File: src/rtl/wb_cmd_master_pkg.sv
// Shared types and constants for the Wishbone command master.
//   state_e : master FSM states
//   STATUS_* : response status codes returned on rsp_status
package wb_cmd_master_pkg;

  typedef enum logic [2:0] {
    StIdle,
    StReq,
    StWait,
    StBackoff,
    StResp
  } state_e;

  localparam logic [1:0] STATUS_OK              = 2'd0;
  localparam logic [1:0] STATUS_ERR             = 2'd1;
  localparam logic [1:0] STATUS_TIMEOUT         = 2'd2;
  localparam logic [1:0] STATUS_RETRY_EXHAUSTED = 2'd3;

endpackage

File: src/rtl/wb_cmd_master_if.sv
// Bundle of the command, response and Wishbone signals of wb_cmd_master.
//   cmd_*   : valid/ready command port (we, adr, dat, sel)
//   rsp_*   : valid/ready response port (dat, status)
//   wb_*    : pipelined Wishbone B4 master side; wb_dat_w is write data,
//             wb_dat_r is read data from the slave
// Modports: master (the command master itself), slave (its environment).
interface wb_cmd_master_if #(
  parameter int unsigned ADDR_WIDTH = 32,
  parameter int unsigned DATA_WIDTH = 32
);
  logic                    cmd_valid;
  logic                    cmd_ready;
  logic                    cmd_we;
  logic [ADDR_WIDTH-1:0]   cmd_adr;
  logic [DATA_WIDTH-1:0]   cmd_dat;
  logic [DATA_WIDTH/8-1:0] cmd_sel;

  logic                    rsp_valid;
  logic                    rsp_ready;
  logic [DATA_WIDTH-1:0]   rsp_dat;
  logic [1:0]              rsp_status;

  logic                    wb_cyc;
  logic                    wb_stb;
  logic                    wb_we;
  logic [ADDR_WIDTH-1:0]   wb_adr;
  logic [DATA_WIDTH/8-1:0] wb_sel;
  logic [DATA_WIDTH-1:0]   wb_dat_w;
  logic [DATA_WIDTH-1:0]   wb_dat_r;
  logic                    wb_ack;
  logic                    wb_err;
  logic                    wb_rty;
  logic                    wb_stall;

  modport master (
    input  cmd_valid, cmd_we, cmd_adr, cmd_dat, cmd_sel, rsp_ready,
    input  wb_dat_r, wb_ack, wb_err, wb_rty, wb_stall,
    output cmd_ready, rsp_valid, rsp_dat, rsp_status,
    output wb_cyc, wb_stb, wb_we, wb_adr, wb_sel, wb_dat_w
  );

  modport slave (
    output cmd_valid, cmd_we, cmd_adr, cmd_dat, cmd_sel, rsp_ready,
    output wb_dat_r, wb_ack, wb_err, wb_rty, wb_stall,
    input  cmd_ready, rsp_valid, rsp_dat, rsp_status,
    input  wb_cyc, wb_stb, wb_we, wb_adr, wb_sel, wb_dat_w
  );

endinterface

File: src/rtl/wb_cmd_timeout.sv
// Bus-cycle timeout counter for wb_cmd_master.
//   clk_i, rst_i : clock, synchronous active-high reset
//   clr_i        : reload to TIMEOUT-1 (start of a bus attempt)
//   en_i         : count down one step (saturates at zero)
//   expired_o    : high during the TIMEOUT-th active cycle after a reload
module wb_cmd_timeout #(
  parameter int unsigned TIMEOUT = 255
) (
  input  logic clk_i,
  input  logic rst_i,
  input  logic clr_i,
  input  logic en_i,
  output logic expired_o
);

  localparam int unsigned CntW = $clog2(TIMEOUT + 1);
  localparam logic [CntW-1:0] LoadVal = CntW'(TIMEOUT - 1);

  logic [CntW-1:0] cnt_q, cnt_d;

  always_comb begin
    cnt_d = cnt_q;
    if (clr_i) begin
      cnt_d = LoadVal;
    end else if (en_i && (cnt_q != '0)) begin
      cnt_d = cnt_q - CntW'(1);
    end
  end

  always_ff @(posedge clk_i) begin
    if (rst_i) begin
      cnt_q <= '0;
    end else begin
      cnt_q <= cnt_d;
    end
  end

  // Loaded with TIMEOUT-1, so zero is reached in the TIMEOUT-th counted cycle.
  assign expired_o = (cnt_q == '0);

endmodule

File: src/rtl/wb_cmd_master.sv
// Single-outstanding pipelined Wishbone B4 master.
// Takes one command from the cmd port, runs one Wishbone cycle (with retry on
// rty and a cycle timeout) and returns read data and a status on the rsp port.
//   clk_i  : clock
//   rst_i  : synchronous active-high reset
//   bus_io : command, response and Wishbone signals (master modport)
// Every output comes straight from a flop.
module wb_cmd_master
  import wb_cmd_master_pkg::*;
#(
  parameter int unsigned ADDR_WIDTH = 32,
  parameter int unsigned DATA_WIDTH = 32,
  parameter int unsigned TIMEOUT    = 255,
  parameter int unsigned MAX_RETRY  = 3
) (
  input  logic             clk_i,
  input  logic             rst_i,
  wb_cmd_master_if.master  bus_io
);

  localparam int unsigned SelW   = DATA_WIDTH / 8;
  localparam int unsigned RetryW = (MAX_RETRY > 0) ? $clog2(MAX_RETRY + 1) : 1;

  state_e                state_q, state_d;
  logic                  we_q, we_d;
  logic [ADDR_WIDTH-1:0] adr_q, adr_d;
  logic [DATA_WIDTH-1:0] dat_q, dat_d;
  logic [SelW-1:0]       sel_q, sel_d;
  logic [RetryW-1:0]     retry_q, retry_d;
  logic                  cyc_q, cyc_d;
  logic                  stb_q, stb_d;
  logic                  cmd_ready_q, cmd_ready_d;
  logic                  rsp_valid_q, rsp_valid_d;
  logic [DATA_WIDTH-1:0] rsp_dat_q, rsp_dat_d;
  logic [1:0]            rsp_status_q, rsp_status_d;

  logic tmo_clr, tmo_en, tmo_expired;
  logic term_window;

  wb_cmd_timeout #(
    .TIMEOUT (TIMEOUT)
  ) u_timeout (
    .clk_i     (clk_i),
    .rst_i     (rst_i),
    .clr_i     (tmo_clr),
    .en_i      (tmo_en),
    .expired_o (tmo_expired)
  );

  // Terminations count in WAIT, or in REQ on the cycle the slave takes stb.
  assign term_window = (state_q == StWait) || ((state_q == StReq) && !bus_io.wb_stall);

  always_comb begin
    state_d      = state_q;
    we_d         = we_q;
    adr_d        = adr_q;
    dat_d        = dat_q;
    sel_d        = sel_q;
    retry_d      = retry_q;
    rsp_dat_d    = rsp_dat_q;
    rsp_status_d = rsp_status_q;
    tmo_clr      = 1'b0;
    tmo_en       = 1'b0;

    unique case (state_q)
      StIdle: begin
        if (bus_io.cmd_valid) begin
          we_d    = bus_io.cmd_we;
          adr_d   = bus_io.cmd_adr;
          dat_d   = bus_io.cmd_dat;
          sel_d   = bus_io.cmd_sel;
          retry_d = '0;
          tmo_clr = 1'b1;
          state_d = StReq;
        end
      end

      StReq, StWait: begin
        tmo_en = 1'b1;
        if ((state_q == StReq) && !bus_io.wb_stall) begin
          state_d = StWait;
        end
        // err > ack > rty; any termination beats a same-cycle timeout.
        if (term_window && bus_io.wb_err) begin
          rsp_status_d = STATUS_ERR;
          rsp_dat_d    = '0;
          state_d      = StResp;
        end else if (term_window && bus_io.wb_ack) begin
          rsp_status_d = STATUS_OK;
          rsp_dat_d    = we_q ? '0 : bus_io.wb_dat_r;
          state_d      = StResp;
        end else if (term_window && bus_io.wb_rty) begin
          if (32'(retry_q) < MAX_RETRY) begin
            retry_d = retry_q + RetryW'(1);
            state_d = StBackoff;
          end else begin
            rsp_status_d = STATUS_RETRY_EXHAUSTED;
            rsp_dat_d    = '0;
            state_d      = StResp;
          end
        end else if (tmo_expired) begin
          rsp_status_d = STATUS_TIMEOUT;
          rsp_dat_d    = '0;
          state_d      = StResp;
        end
      end

      StBackoff: begin
        tmo_clr = 1'b1;
        state_d = StReq;
      end

      StResp: begin
        if (bus_io.rsp_ready) begin
          state_d = StIdle;
        end
      end

      default: state_d = StIdle;
    endcase
  end

  // Outputs are decoded from the next state so they are valid as flops.
  assign cyc_d       = (state_d == StReq) || (state_d == StWait);
  assign stb_d       = (state_d == StReq);
  assign cmd_ready_d = (state_d == StIdle);
  assign rsp_valid_d = (state_d == StResp);

  always_ff @(posedge clk_i) begin
    if (rst_i) begin
      state_q      <= StIdle;
      we_q         <= 1'b0;
      adr_q        <= '0;
      dat_q        <= '0;
      sel_q        <= '0;
      retry_q      <= '0;
      cyc_q        <= 1'b0;
      stb_q        <= 1'b0;
      cmd_ready_q  <= 1'b1;
      rsp_valid_q  <= 1'b0;
      rsp_dat_q    <= '0;
      rsp_status_q <= STATUS_OK;
    end else begin
      state_q      <= state_d;
      we_q         <= we_d;
      adr_q        <= adr_d;
      dat_q        <= dat_d;
      sel_q        <= sel_d;
      retry_q      <= retry_d;
      cyc_q        <= cyc_d;
      stb_q        <= stb_d;
      cmd_ready_q  <= cmd_ready_d;
      rsp_valid_q  <= rsp_valid_d;
      rsp_dat_q    <= rsp_dat_d;
      rsp_status_q <= rsp_status_d;
    end
  end

  assign bus_io.cmd_ready  = cmd_ready_q;
  assign bus_io.rsp_valid  = rsp_valid_q;
  assign bus_io.rsp_dat    = rsp_dat_q;
  assign bus_io.rsp_status = rsp_status_q;
  assign bus_io.wb_cyc     = cyc_q;
  assign bus_io.wb_stb     = stb_q;
  assign bus_io.wb_we      = we_q;
  assign bus_io.wb_adr     = adr_q;
  assign bus_io.wb_sel     = sel_q;
  assign bus_io.wb_dat_w   = dat_q;

endmodule
File: src/flat_wrapper.sv
// flat-port wrapper written by rule: the top's interface ports become plain ports
module wb_cmd_master_flat import wb_cmd_master_pkg::*;
#(
  parameter int unsigned ADDR_WIDTH = 32,
  parameter int unsigned DATA_WIDTH = 32,
  parameter int unsigned TIMEOUT    = 255,
  parameter int unsigned MAX_RETRY  = 3
)
  (clk_i, rst_i, bus_io_cmd_valid, bus_io_cmd_we, bus_io_cmd_adr, bus_io_cmd_dat, bus_io_cmd_sel, bus_io_rsp_ready, bus_io_wb_dat_r, bus_io_wb_ack, bus_io_wb_err, bus_io_wb_rty, bus_io_wb_stall, bus_io_cmd_ready, bus_io_rsp_valid, bus_io_rsp_dat, bus_io_rsp_status, bus_io_wb_cyc, bus_io_wb_stb, bus_io_wb_we, bus_io_wb_adr, bus_io_wb_sel, bus_io_wb_dat_w);
  wb_cmd_master_if #(.ADDR_WIDTH(ADDR_WIDTH), .DATA_WIDTH(DATA_WIDTH)) bus_io_i ();
  input  logic clk_i;
  input  logic rst_i;
  input wire logic [$bits(bus_io_i.cmd_valid)-1:0] bus_io_cmd_valid;
  input wire logic [$bits(bus_io_i.cmd_we)-1:0] bus_io_cmd_we;
  input wire logic [$bits(bus_io_i.cmd_adr)-1:0] bus_io_cmd_adr;
  input wire logic [$bits(bus_io_i.cmd_dat)-1:0] bus_io_cmd_dat;
  input wire logic [$bits(bus_io_i.cmd_sel)-1:0] bus_io_cmd_sel;
  input wire logic [$bits(bus_io_i.rsp_ready)-1:0] bus_io_rsp_ready;
  input wire logic [$bits(bus_io_i.wb_dat_r)-1:0] bus_io_wb_dat_r;
  input wire logic [$bits(bus_io_i.wb_ack)-1:0] bus_io_wb_ack;
  input wire logic [$bits(bus_io_i.wb_err)-1:0] bus_io_wb_err;
  input wire logic [$bits(bus_io_i.wb_rty)-1:0] bus_io_wb_rty;
  input wire logic [$bits(bus_io_i.wb_stall)-1:0] bus_io_wb_stall;
  output wire logic [$bits(bus_io_i.cmd_ready)-1:0] bus_io_cmd_ready;
  output wire logic [$bits(bus_io_i.rsp_valid)-1:0] bus_io_rsp_valid;
  output wire logic [$bits(bus_io_i.rsp_dat)-1:0] bus_io_rsp_dat;
  output wire logic [$bits(bus_io_i.rsp_status)-1:0] bus_io_rsp_status;
  output wire logic [$bits(bus_io_i.wb_cyc)-1:0] bus_io_wb_cyc;
  output wire logic [$bits(bus_io_i.wb_stb)-1:0] bus_io_wb_stb;
  output wire logic [$bits(bus_io_i.wb_we)-1:0] bus_io_wb_we;
  output wire logic [$bits(bus_io_i.wb_adr)-1:0] bus_io_wb_adr;
  output wire logic [$bits(bus_io_i.wb_sel)-1:0] bus_io_wb_sel;
  output wire logic [$bits(bus_io_i.wb_dat_w)-1:0] bus_io_wb_dat_w;
  assign bus_io_i.cmd_valid = bus_io_cmd_valid;
  assign bus_io_i.cmd_we = bus_io_cmd_we;
  assign bus_io_i.cmd_adr = bus_io_cmd_adr;
  assign bus_io_i.cmd_dat = bus_io_cmd_dat;
  assign bus_io_i.cmd_sel = bus_io_cmd_sel;
  assign bus_io_i.rsp_ready = bus_io_rsp_ready;
  assign bus_io_i.wb_dat_r = bus_io_wb_dat_r;
  assign bus_io_i.wb_ack = bus_io_wb_ack;
  assign bus_io_i.wb_err = bus_io_wb_err;
  assign bus_io_i.wb_rty = bus_io_wb_rty;
  assign bus_io_i.wb_stall = bus_io_wb_stall;
  assign bus_io_cmd_ready = bus_io_i.cmd_ready;
  assign bus_io_rsp_valid = bus_io_i.rsp_valid;
  assign bus_io_rsp_dat = bus_io_i.rsp_dat;
  assign bus_io_rsp_status = bus_io_i.rsp_status;
  assign bus_io_wb_cyc = bus_io_i.wb_cyc;
  assign bus_io_wb_stb = bus_io_i.wb_stb;
  assign bus_io_wb_we = bus_io_i.wb_we;
  assign bus_io_wb_adr = bus_io_i.wb_adr;
  assign bus_io_wb_sel = bus_io_i.wb_sel;
  assign bus_io_wb_dat_w = bus_io_i.wb_dat_w;
  wb_cmd_master #(.ADDR_WIDTH(ADDR_WIDTH), .DATA_WIDTH(DATA_WIDTH), .TIMEOUT(TIMEOUT), .MAX_RETRY(MAX_RETRY)) u_core (.clk_i(clk_i), .rst_i(rst_i), .bus_io(bus_io_i));
endmodule
File: config.mk
export PLATFORM = asap7
export DESIGN_NAME = wb_cmd_master_flat
export DESIGN_NICKNAME = d
export VERILOG_FILES = /design/src/rtl/wb_cmd_master_pkg.sv /design/src/rtl/wb_cmd_master_if.sv /design/src/rtl/wb_cmd_timeout.sv /design/src/rtl/wb_cmd_master.sv /design/src/flat_wrapper.sv
export SDC_FILE = /design/constraint.sdc
export NUM_CORES = 1
export LEC_CHECK = 0
export BUFFER_PORTS_ARGS = -buffer_cell BUFx2_ASAP7_75t_R
export CORE_UTILIZATION = 44
export CORNER = WC
export CTS_CLUSTER_SIZE = 12
export DETAILED_ROUTE_END_ITERATION = 8
export PLACE_DENSITY = 0.72
export SYNTH_ARGS = -nofsm -noshare
export SYNTH_HDL_FRONTEND = slang
export SYNTH_SLANG_ARGS = --single-unit
File: constraint.sdc
# times in ps, capacitances in fF
create_clock -name clk_i -period 560 [get_ports clk_i]
set_input_delay 56 -clock clk_i [delete_from_list [all_inputs] [get_ports clk_i]]
set_output_delay 56 -clock clk_i [all_outputs]
set_load 1 [all_outputs]
# Word level (Yosys, flattened, before mapping)

Cells that the tools add are included.

Add/sub/neg operators: 2
Order comparisons: 1
Equal/unequal tests: 13
Muxes and demuxes: 31
Reduce and logical (&&, ||, !) cells: 20

Operators by type and width:

| cell                                                | number |
|---|---|
| two-way mux 32 bit                                  | 6 |
| two-way mux 3 bit                                   | 8 |
| two-way mux 2 bit                                   | 10 |
| two-way mux 8 bit                                   | 2 |
| case mux 3 bit (4 select lines)                     | 1 |
| equality test 3 x 2 -> 1 bit, second input constant | 3 |
| zero test 8 bit                                     | 1 |
| nonzero test 8 bit                                  | 1 |
| subtractor 8 x 1 -> 8 bit, second input constant    | 1 |
| equality test 3 x 1 -> 1 bit, second input constant | 2 |
| equality test 3 bit, second input constant          | 2 |
| zero test 3 bit                                     | 2 |
| != test 2 bit, second input constant                | 3 |
| AND reduction 6 bit                                 | 1 |
| logical AND 1 bit                                   | 5 |
| != test 2 x 1 -> 1 bit, second input constant       | 2 |
| != test 4 x 2 -> 1 bit, second input constant       | 1 |
| case mux 2 bit (2 select lines)                     | 1 |
| nonzero test 2 bit                                  | 2 |
| nonzero test 4 bit                                  | 1 |
| OR reduction 2 bit                                  | 2 |
| AND reduction 3 bit                                 | 1 |
| adder 2 x 1 -> 2 bit, second input constant         | 1 |
| logical OR 1 bit                                    | 2 |
| 5 further kinds                                     | 6 |

Register bits: 120
Word-level logic and storage cells: 81

# Logic depth before layout (Yosys ltp)

Gate-level depths: netlist of run 1.

Word-level depth: 10
Mapped depth: 8
Mapped depth without buffers: 6

# By module

From an unflattened synthesis of run 1, not the netlist that was laid out.

Cells, all modules: 678
Area, all modules: 84.025 um2

By module, submodules not included:

| module         | times used | cells an instance | area an instance (um2) | sequential area each (um2) |
|---|---|---|---|---|
| wb_cmd_master  | 1          | 632               | 77.405                 | 32.368 |
| wb_cmd_timeout | 1          | 46                | 6.619                  | 2.333 |

# Worst setup path before layout of run 1

Ideal clock, no wire load.

Path type: register -> register
From: register u_core.state_q[1]
To: register u_core.rsp_dat_q[23] (netlist: u_core.bus_io.rsp_dat[23])
Library setup time: 27.9 ps
Arrival: 435.8 ps
Required time: 532.1 ps
Slack: 96.3 ps
Cell stages (with the launch flop): 9
Buffers on the path: 2
Cells stage by stage: DFFHQNx1 > INVx3 > OR3x1 > AOI221x1 > AO221x1 > BUFx6f > BUFx12f > AO22x2 > AND2x4

Word-level cells in the longest chain between the ends: 7
Elaborated cells on any way between the ends: 14
Those cells by class: 3 x eq/ne; 3 x mux; 8 x reduce/logical

RTL lines:

| what                         | line                                     | RTL |
|---|---|---|
| start: declaration           | wb_cmd_master.sv:24                      | `state_e state_q, state_d;` |
| start signal: assignment     | wb_cmd_master.sv:131                     | `state_q <= StIdle;` |
| start signal: assignment     | wb_cmd_master.sv:144                     | `state_q <= state_d;` |
| equality test 3 x 1 -> 1 bit | wb_cmd_master.sv:51, wb_cmd_master.sv:65 |  |
| logical AND 1 bit            | wb_cmd_master.sv:51                      | `assign term_window = (state_q == StWait) \|\| ((state_q == StReq) && !bus_io.wb_stall);` |
| logical OR 1 bit             | wb_cmd_master.sv:51                      |  |
| logical AND 1 bit            | wb_cmd_master.sv:92                      | `end else if (term_window && bus_io.wb_rty) begin` |
| two-way mux 32 bit           | wb_cmd_master.sv:92                      |  |
| two-way mux 32 bit           | wb_cmd_master.sv:88                      | `end else if (term_window && bus_io.wb_ack) begin` |
| two-way mux 32 bit           | wb_cmd_master.sv:84                      | `if (term_window && bus_io.wb_err) begin` |
| end signal: assignment       | wb_cmd_master.sv:154                     | `rsp_dat_q <= rsp_dat_d;` |
| end: declaration             | wb_cmd_master.sv:34                      | `logic [DATA_WIDTH-1:0] rsp_dat_q, rsp_dat_d;` |

Several ways; a longest one is shown, not always the timed one.
A chain may end at the register's enable or synchronous reset.

# Worst setup path in the final report of run 1

From: register u_core.state_q[1]
To: register u_core.rsp_dat_q[31] (netlist: u_core.bus_io.rsp_dat[31])

Same word-level chain as after synthesis.

==> metrics.cfg, run 1 <==
[outcome]
status = complete, no violations

[floorplan]
placement_rows = 49
die_outline_area_sq_um = 240
vertical_extent_of_the_die_um = 15.5
std_cell_core_area_sq_um = 178
top_level_ports = 216
initial_utilization_pct = 45.1
die_w_um = 15.5

[sta]
final.period_utilization_pct = 87.5
rsz0062_at_grt = no
maximum_operating_frequency_mhz = 2040
timing.setup.tns_ps = 0
timing_max_transition_violations_final = 0
report.final.setup_viol = 0
tightestPinTransition_ps = 274
max_slew_margin_pct = 14.5
finalHoldViolations = 0
fin_skew_ps = 7.12
final_period_minus_worst_setup_slack_ps = 490

[clocking]
worstSkewPairLatency_ps = 120
clk_pin_slew_ps = 20
clock_tree.root_cell = BUFx4
cts_max_level = 4
cts-buffers-inserted = 17
cts_setup_buffers = 0
cts_buffer_depth = 2
tritoncts = built
clock_sinks = 119

[logic_synthesis]
syn_area_sq_um = 80.2
yosys_register_bits = 119
synth_fp_nets = 741
number_of_instances_in_the_synthesized_netlist = 632
synthDistinctLibCells = 30
synth.avg_cell_area_sq_um = 0.127
synth.yosys.seq_area_share_pct = 43.3
yosys_warnings = 1

[place]
placed_cells_incl_taps = 843
globalplace.congestion = 0.566
detailedPlacementHpwl_mm = 1.25
port-buffer-count = 215

[grt]
wire_length_of_the_first_global_routing_pass_mm = 3.00
grtUsageTotal_pct = 9.50
grt.overflow.total = 0
grt_start_max_net_pins = 84
vias_in_the_first_global_route = 6320

[detailed_routing]
vias = 6418
wire_length_on_m2_um = 691
m4_wirelength_um = 229
via_density_per_instance = 6.56
post_drt_wl_per_cell_um = 1.92
antenna_violating_nets_post_route = 0
detailed_route_wl_mm = 1.88
m3_length_um = 844
drt_first_pass_iters = 4
drc = 0
initial_detailed_routing_violation_count = 190

[worst_setup_path]
worstPathRequired_ps = 671
critical_path.endpoint_type = register
critical_path.startpoint_type = register
crit-reg2reg-launch = u_core.state_q[1]
critPathKind = reg2reg
worst_setup_path_startpoint = u_core.state_q[1]
cp_data_arrival_time_ps = 601
critical_path.max_fanout = 22

[cells_and_area]
synthToLayoutAreaGrowth_pct = 30.1
antenna_cells_inserted = 0
final_net_count = 978
final_cell_count_no_fill = 979
final_layout_size_suffix_gt1_share_pct = 59.7

[min_path]
hold_path.class = in2reg
min-delay-start = rst_i

[pwr]
ir_worst_vdd_mv = 2.24
leakage_nw = 1430
cellPowerDensity_mw_per_mm2 = 5450

[flow_run]
maxCapViolCount = 0

-- cells by family (layout without fill, tap and decap cells) --
logic type,Yosys count,in the layout,synth area share [%]
buffers and inverters,232,481,17.6
and+or+nand+nor,74,74,10.3
xor gates and xnor gates,5,5,1.00
AOI/OAI and AO/OA,202,202,27.9
DFF,119,119,43.3
-- Yosys cell counts (all sizes together) --
cell	n	share of area, %
AND2	39	6.3
AND3	13	1.4
AND4	4	0.51
AO21	76	8.3
AO22	32	5.7
AO221	4	0.78
AO32	1	0.15
AO33	1	0.18
AOI21	5	0.73
AOI221	1	0.25
BUF	113	11
DFFHQN	119	43
INV	119	6.5
NAND2	7	0.76
NOR2	4	0.44
OA21	9	1.1
OA211	71	10
OAI21	2	0.29
OR2	3	0.36
OR3	3	0.33
OR4	1	0.15
XNOR2	4	0.80
XOR2	1	0.20
-- registers in the layout, indices dropped and copies added (netlist names) --
signal	count
u_core.bus_io.rsp_status	2
u_core.bus_io.wb_adr	32
u_core.retry_q	2
u_core.bus_io.rsp_dat	32
u_core.bus_io.wb_we	1
u_core.bus_io.wb_cyc	1
u_core.u_timeout.cnt_q	8
u_core.bus_io.wb_dat_w	32
u_core.bus_io.cmd_ready	1
u_core.bus_io.wb_stb	1
u_core.state_q	3
u_core.bus_io.wb_sel	4
-- layout make-up --
| cell class | instances | area, sq um |
|---|---|---|
| Timing Repair Buffer | 331 | 24.3 |
| Sequential cell | 119 | 34.7 |
| Multi-Input combinational cell | 281 | 31.4 |
| Tap cell | 98 | 2.86 |
| Inverter | 119 | 5.28 |
| Clock buffer | 29 | 5.57 |
| Fill cell | 846 | 73.5 |
| Clock inverter | 2 | 0.175 |
-- layer usage --
metal	global-route usage (%)	part of all wire, %
M4	4.82	12
M3	17.6	45
M7	0	0
M2	20.1	37
M6	0	0
M5	4.30	6.2
-- metrics by stage --
stage	hold WS [ps]	util (%)	power, mW	setup slack (ps)	area, sq um
after CTS	6.55	58.7	0.570	74.1	104
after floorplan	47.3	-	0.306	96.3	80.2
after global routing	2.35	58.7	0.583	57.6	104
after global placement	97.4	51.1	0.322	80.7	91.0
final	8.85	58.7	0.568	70.2	104
after detailed placement	98.8	51.1	0.324	74.9	91.0
-- final timing paths --
kind | end | slack (ps) | cells past startpoint
setup / recovery | u_core.bus_io.rsp_dat[31] | 70 | 7
hold / removal | u_core.bus_io.cmd_ready | 9 | 3
hold reg to reg | u_core.bus_io.rsp_status[0] | 101 | 2
setup reg to reg | u_core.bus_io.rsp_dat[31] | 70 | 7
-- critical path: stages, from the launching register on --
cell and delay [ps]:
DFFHQNx1 105, INVx3 28, OR3x1 66, AO221x2 60
AO221x2 85, BUFx6f 56, AO22x1 45, AND2x2 31
-- power by group --
group,internal [mW],switching (mW)
combinational,0.0594,0.0441
clock,0.161,0.0785
sequential,0.219,0.00538
total,0.439,0.128
-- placed cells by master, fill, tap and decap left out, types with 5 or more instances in the layout --
| cell | instances |
|---|---|
| DFFHQNx1 | 118 |
| AO21x1 | 76 |
| OA211x2 | 71 |
| NAND2x1 | 7 |
| AND2x2 | 11 |
| AND3x1 | 13 |
| BUFx10 | 23 |
| AND2x4 | 28 |
| AOI21x1 | 5 |
| BUFx2 | 330 |
| OA21x2 | 9 |
| INVx1 | 117 |
| AO22x2 | 28 |
-- timing repair --
item | in CTS | in global routing
resized for setup | 0 | 0
hold buffers | 105 | 0
endpoints found under the hold margin | 106 | 0
Power figures use the tool's default switching activity.
==> run 2, diff against run 1 <==
--- a/config.mk
+++ b/config.mk
@@ -5,12 +5,13 @@
 export SDC_FILE = /design/constraint.sdc
 export NUM_CORES = 1
 export LEC_CHECK = 0
-export BUFFER_PORTS_ARGS = -buffer_cell BUFx2_ASAP7_75t_R
+export CORE_ASPECT_RATIO = 0.6
 export CORE_UTILIZATION = 44
 export CORNER = WC
 export CTS_CLUSTER_SIZE = 12
 export DETAILED_ROUTE_END_ITERATION = 8
-export PLACE_DENSITY = 0.72
+export DONT_BUFFER_PORTS = 1
+export PLACE_DENSITY_LB_ADDON = 0.15
 export SYNTH_ARGS = -nofsm -noshare
 export SYNTH_HDL_FRONTEND = slang
 export SYNTH_SLANG_ARGS = --single-unit
==> run 2 against run 1 <==
Effect of this change: count of clock-buffer cells in the layout decreased by 2; fmax decreased by 2.6%; non-clock buffer count fell by 109; flip-flop and latch count did not move.
==> metrics.cfg, run 2 (synthesized netlist as in run 1, its figures left out) <==
[grt]
wire_length_of_the_first_global_routing_pass_mm = 2.66  ; -11%
grtUsageTotal_pct = 8.63  ; -0.87 points
grt_start_max_net_pins = 76  ; -9.5%
vias_in_the_first_global_route = 5272  ; -17%
grt.overflow.total = 0  ; unchanged

[floorplan]
top_level_ports = 216  ; unchanged
vertical_extent_of_the_die_um = 12.5  ; -20%
die_outline_area_sq_um = 242  ; +0.74%
die_w_um = 19.4  ; +25%
placement_rows = 38  ; -22%
initial_utilization_pct = 45.0  ; -0.13 points
std_cell_core_area_sq_um = 178  ; +0.29%

[worst_setup_path]
worstRegToRegCells = 8  ; +1
critical_path.endpoint_type = register
worst-path-buf-inv = 3  ; +1
cp_top_family = compound AO/OA/AOI/OAI gates
critical_path.startpoint_type = register
worstPathRequired_ps = 671  ; about the same
slowest_stage = DFFHQNx1
cp_data_arrival_time_ps = 614  ; +14 ps
crit_path_frequent_cell = AO221x2
cp.depth = 8  ; +1
critPathMaxStageDelay_ps = 105  ; about the same
critical_path.cell_chain = INVx3, OR3x1, AO221x2, AO221x2, BUFx6f, AO22x1, BUFx2, AND2x2
critPathKind = reg2reg
critical_path.max_fanout = 33  ; +50%

[pwr]
cellPowerDensity_mw_per_mm2 = 5980  ; +9.7%
leakage_nw = 1330  ; -6.7%
ir_worst_vdd_mv = 1.98  ; -12%
fin_total_pwr_uw = 575  ; +1.2%

[detailed_routing]
antenna_violating_nets_post_route = 0  ; unchanged
detailed_route_wl_mm = 1.81  ; -3.9%
drc = 0  ; unchanged
initial_detailed_routing_violation_count = 177  ; -6.8%
via_density_per_instance = 6.93  ; +5.8%
vias = 5886  ; -8.3%
drt_first_pass_iters = 4  ; unchanged
post_drt_wl_per_cell_um = 2.13  ; +11%

[cells_and_area]
synthToLayoutAreaGrowth_pct = 20.0
nFillCells = 883  ; +4.4%
antenna_cells_inserted = 0  ; unchanged
final_net_count = 869  ; -11%
final_cell_mix = BUFx2 (219), DFFHQNx1 (118), INVx1 (117), AO21x1 (76), OA211x2 (71)
layout.cells.most_common = BUFx2
final_layout_size_suffix_gt1_share_pct = 54.1  ; -5.6 points

[clocking]
cts_max_level = 4  ; unchanged
cts_resized = 0  ; unchanged
clock_sinks = 119  ; unchanged
clk_pin_slew_ps = 22  ; +2 ps
cts-buffers-inserted = 17  ; unchanged
cts_buffer_depth = 2  ; unchanged
tritoncts = built
worstSkewPairLatency_ps = 121  ; +2 ps
clock_tree.root_cell = BUFx4

[sta]
final.period_utilization_pct = 89.8  ; +2.3 points
timing.setup.tns_ps = 0  ; unchanged
max_slew_margin_pct = 10.1  ; -4.4 points
tightestPinTransition_ps = 288  ; +14.0 ps
finalHoldViolations = 0  ; unchanged
report.final.setup_viol = 0  ; unchanged
rsz0062_at_grt = no
timing_max_transition_violations_final = 0  ; unchanged
maximum_operating_frequency_mhz = 1990  ; -2.6%
final_period_minus_worst_setup_slack_ps = 503  ; +13.1 ps
fin_skew_ps = 7.48  ; +0.366 ps

[place]
globalplace.congestion = 0.563  ; -0.55%
detailedPlacementHpwl_mm = 1.15  ; -7.8%
port-buffer-count = 0  ; -100%

[min_path]
min_path_cells = 3  ; unchanged
hold_path.class = in2reg

[outcome]
status = complete, no violations

[flow_run]
maxCapViolCount = 0  ; unchanged

==> run 2: cell count changes in the layout (fill, tap and decap cells not counted) <==
cell	delta
BUFx2	-111
BUFx6f	+1
BUFx3	+1
INVx5	+2
BUFx10	-3
BUFx5	-1
INVx3	+1
BUFx24	+2
==> run 2: cell type report <==
class / count / area, sq um / area share (%)
Sequential cell: 119 / 34.7 / 36.1
Multi-Input combinational cell: 281 / 31.4 / 32.6
Timing Repair Buffer: 222 / 16.4 / 17.1
Clock buffer: 27 / 5.76 / 5.98
Inverter: 119 / 5.28 / 5.48
Tap cell: 76 / 2.22 / 2.30
Clock inverter: 5 / 0.452 / 0.469
==> run 2: repair_timing <==
action                                 CTS  global route
setup endpoints to repair                0             0
setup buffers                            0             0
endpoints found under the hold margin  108            43
hold buffers                           128            85
==> run 2: power breakdown <==
part	internal [mW]	switching (mW)	total (mW)
logic	0.0522	0.0409	0.0939
registers	0.218	0.00542	0.224
clock network	0.172	0.0846	0.257
total	0.443	0.131	0.575
==> run 2: stage by stage <==
step	setup slack (ps)	std cells	utilization [%]	hold slack (ps)	cell area, sq um
finish	57.1	849	54.0	9.93	96.3
global route	44.7	849	54.0	1.08	96.3
CTS	80.5	764	50.5	-43.6	90.1
detailed placement	100	604	41.8	48.8	74.5
global placement	103	604	41.8	48.6	74.5
floorplan	96.3	632	-	47.3	80.2
==> run 2: worst paths after layout <==
kind / startpoint / endpoint / slack [ps]
min reg2reg: u_core.bus_io.rsp_status[0] / u_core.bus_io.rsp_status[0] / 102
min: bus_io_cmd_valid / u_core.bus_io.wb_cyc / 10
max: u_core.state_q[1] / u_core.bus_io.rsp_dat[1] / 57
max reg2reg: u_core.state_q[1] / u_core.bus_io.rsp_dat[1] / 57
==> run 2: per-layer routing <==
layer  GRT usage [%]  wire length [um]
M7                 0                 0
M6                 0                 0
M5              3.72               138
M4              6.34               243
M3              14.5               743
M2              18.4               682
==> run 2: worst min-delay path, delay by kind of cell <==
family | cells | cell delay (ps)
AOI/OAI and AO/OA | 2 | 63
and+or+nand+nor | 1 | 33
==> run 3, diff against run 2 <==
--- a/config.mk
+++ b/config.mk
@@ -6,6 +6,7 @@
 export NUM_CORES = 1
 export LEC_CHECK = 0
 export CORE_ASPECT_RATIO = 0.6
+export CORE_MARGIN = 1.5
 export CORE_UTILIZATION = 44
 export CORNER = WC
 export CTS_CLUSTER_SIZE = 12
==> run 3 against run 2 <==
Effect of this change: setup slack improved by 2.6 ps; clock power increased by 3%; cell count unchanged; critical path type unchanged; largest cell class unchanged; largest power group unchanged; highest routed layer unchanged.
==> metrics.cfg, run 3 (synthesized netlist as in run 1, its figures left out) <==
[outcome]
status = complete, no violations

[worst_setup_path]
slowest_stage = DFFHQNx1
critPathMaxStageDelay_ps = 105  ; about the same
critical_path.cell_chain = INVx3, OR3x1, AO221x2, AO221x2, BUFx5, AO22x1, BUFx2, AND2x2
critical_path.startpoint_type = register
critical_path.max_fanout = 37  ; +12%
crit_path_frequent_cell = AO221x2
worst-path-buf-inv = 3  ; unchanged
critical_path.endpoint_type = register
cp_data_arrival_time_ps = 612  ; -3 ps
critPathKind = reg2reg
cp_top_family = compound AO/OA/AOI/OAI gates
worstPathRequired_ps = 671  ; about the same

[floorplan]
placement_rows = 38  ; unchanged
vertical_extent_of_the_die_um = 13.5  ; +8.0%
die_outline_area_sq_um = 275  ; +14%
std_cell_core_area_sq_um = 178  ; unchanged
top_level_ports = 216  ; unchanged
die_w_um = 20.4  ; +5.1%
initial_utilization_pct = 45.0  ; unchanged

[clocking]
tritoncts = built
clock_tree.root_cell = BUFx4
clk_pin_slew_ps = 22  ; about the same
cts_max_level = 4  ; unchanged
cts_buffer_depth = 2  ; unchanged
clock_sinks = 119  ; unchanged
worstSkewPairLatency_ps = 121  ; about the same
cts-buffers-inserted = 17  ; unchanged

[sta]
finalHoldViolations = 0  ; unchanged
final_period_minus_worst_setup_slack_ps = 500  ; -2.56 ps
rsz0062_at_grt = no
timing.setup.tns_ps = 0  ; unchanged
timing_max_transition_violations_final = 0  ; unchanged
fin_skew_ps = 7.84  ; +0.356 ps
report.final.setup_viol = 0  ; unchanged
max_slew_margin_pct = 18.3  ; +8.2 points
maximum_operating_frequency_mhz = 2000  ; +0.51%
tightestPinTransition_ps = 261  ; -26.4 ps
final.period_utilization_pct = 89.4  ; -0.46 points

[detailed_routing]
detailed_route_wl_mm = 1.91  ; +5.5%
top_layer = M5
drc = 0  ; unchanged
wire_length_on_m2_um = 683  ; +0.15%
vias = 5894  ; +0.14%
m4_wirelength_um = 278  ; +14%
antenna_violating_nets_post_route = 0  ; unchanged
drt_first_pass_iters = 4  ; unchanged
m3_length_um = 804  ; +8.2%
post_drt_wl_per_cell_um = 2.24  ; +5.5%
initial_detailed_routing_violation_count = 183  ; +3.4%
via_density_per_instance = 6.94  ; +0.14%

[flow_run]
maxCapViolCount = 0  ; unchanged

[pwr]
cellPowerDensity_mw_per_mm2 = 6050  ; +1.2%
leakage_nw = 1330  ; +0.23%
ir_worst_vdd_mv = 2.37  ; +20%

[min_path]
hold_path.class = in2reg

[place]
cell_area_placed_sq_um = 74.5  ; about the same
detailedPlacementHpwl_mm = 1.27  ; +10%
port-buffer-count = 0  ; unchanged
globalplace.congestion = 0.555  ; -1.4%

[cells_and_area]
final_cell_mix = BUFx2 (219), DFFHQNx1 (118), INVx1 (117), AO21x1 (76), OA211x2 (71)
area_of_all_sequential_standard_cells_sq_um = 34.7  ; unchanged
final_net_count = 869  ; unchanged
layout.cells.most_common = BUFx2
area_occupied_by_multi_input_gates_sq_um = 31.4  ; unchanged
final_layout_size_suffix_gt1_share_pct = 54.1  ; unchanged
nFillCells = 885  ; +0.23%
synthToLayoutAreaGrowth_pct = 20.2
antenna_cells_inserted = 0  ; unchanged
post-route-cell-area_sq_um = 96.4  ; +0.17%

[grt]
grt_start_max_net_pins = 75  ; -1.3%
grtUsageTotal_pct = 7.95  ; -0.67 points
vias_in_the_first_global_route = 5122  ; -2.8%
grt.overflow.total = 0  ; unchanged
wire_length_of_the_first_global_routing_pass_mm = 2.75  ; +3.5%

## run 3: report_power, final
part           total (mW)  internal, mW  switching [mW]  leakage, nW
sequential          0.224         0.218         0.00541          326
clock               0.265         0.180          0.0850          132
combinational      0.0943        0.0522          0.0413          875
total               0.583         0.450           0.132         1330
## run 3: path summary, 6_finish.rpt
check / start / to / slack [ps] / depth (start not counted)
setup / recovery: u_core.state_q[1] / u_core.bus_io.rsp_dat[1] / 60 / 8
setup reg to reg: u_core.state_q[1] / u_core.bus_io.rsp_dat[1] / 60 / 8
hold / removal: bus_io_cmd_valid / u_core.u_timeout.cnt_q[7] / 10 / 3
hold reg to reg: u_core.bus_io.rsp_status[0] / u_core.bus_io.rsp_status[0] / 99 / 2
## run 3: worst reg2reg max path, stage by stage, from the launching register on
cell and delay [ps]:
DFFHQNx1 105, INVx3 28, OR3x1 67, AO221x2 60, AO221x2 52, BUFx5 61, AO22x1 62, BUFx2 30
AND2x2 28
## run 3: layer usage
layer  up-vias  track usage (%)
M4         144             5.62
M5           0             3.74
M2        3021             17.2
M1        2277                -
M7           -                0
M3         452             13.1
M6           0                0
## run 3: through the flow
| step | hold WS (ps) | cells | worst slack (ps) | power [mW] | utilization [%] |
|---|---|---|---|---|---|
| 6_report | 9.84 | 849 | 59.6 | 0.583 | 54.1 |
| 5_1_grt | 2.92 | 849 | 47.3 | 0.598 | 54.1 |
| 4_1_cts | -43.2 | 764 | 79.3 | 0.579 | 50.6 |
| 3_5_place_dp | 48.8 | 604 | 84.3 | 0.301 | 41.8 |
| 3_3_place_gp | 48.6 | 604 | 87.4 | 0.300 | 41.8 |
| 2_1_floorplan | 47.3 | 632 | 96.3 | 0.306 | - |
## run 3: repair_timing
item	in CTS	in global routing
gates resized for setup	0	0
hold buffers	128	85
setup buffers	0	0
hold endpoints to repair	109	43
## run 3: final cells by class
cell class              count  area share [%]
clock buffers              26            6.15
clock inverters             6           0.484
inverters                 119            5.47
multi-input cells         281            32.6
flip-flops and latches    119            36.0
well taps                  76            2.30
repair buffers            222            17.0
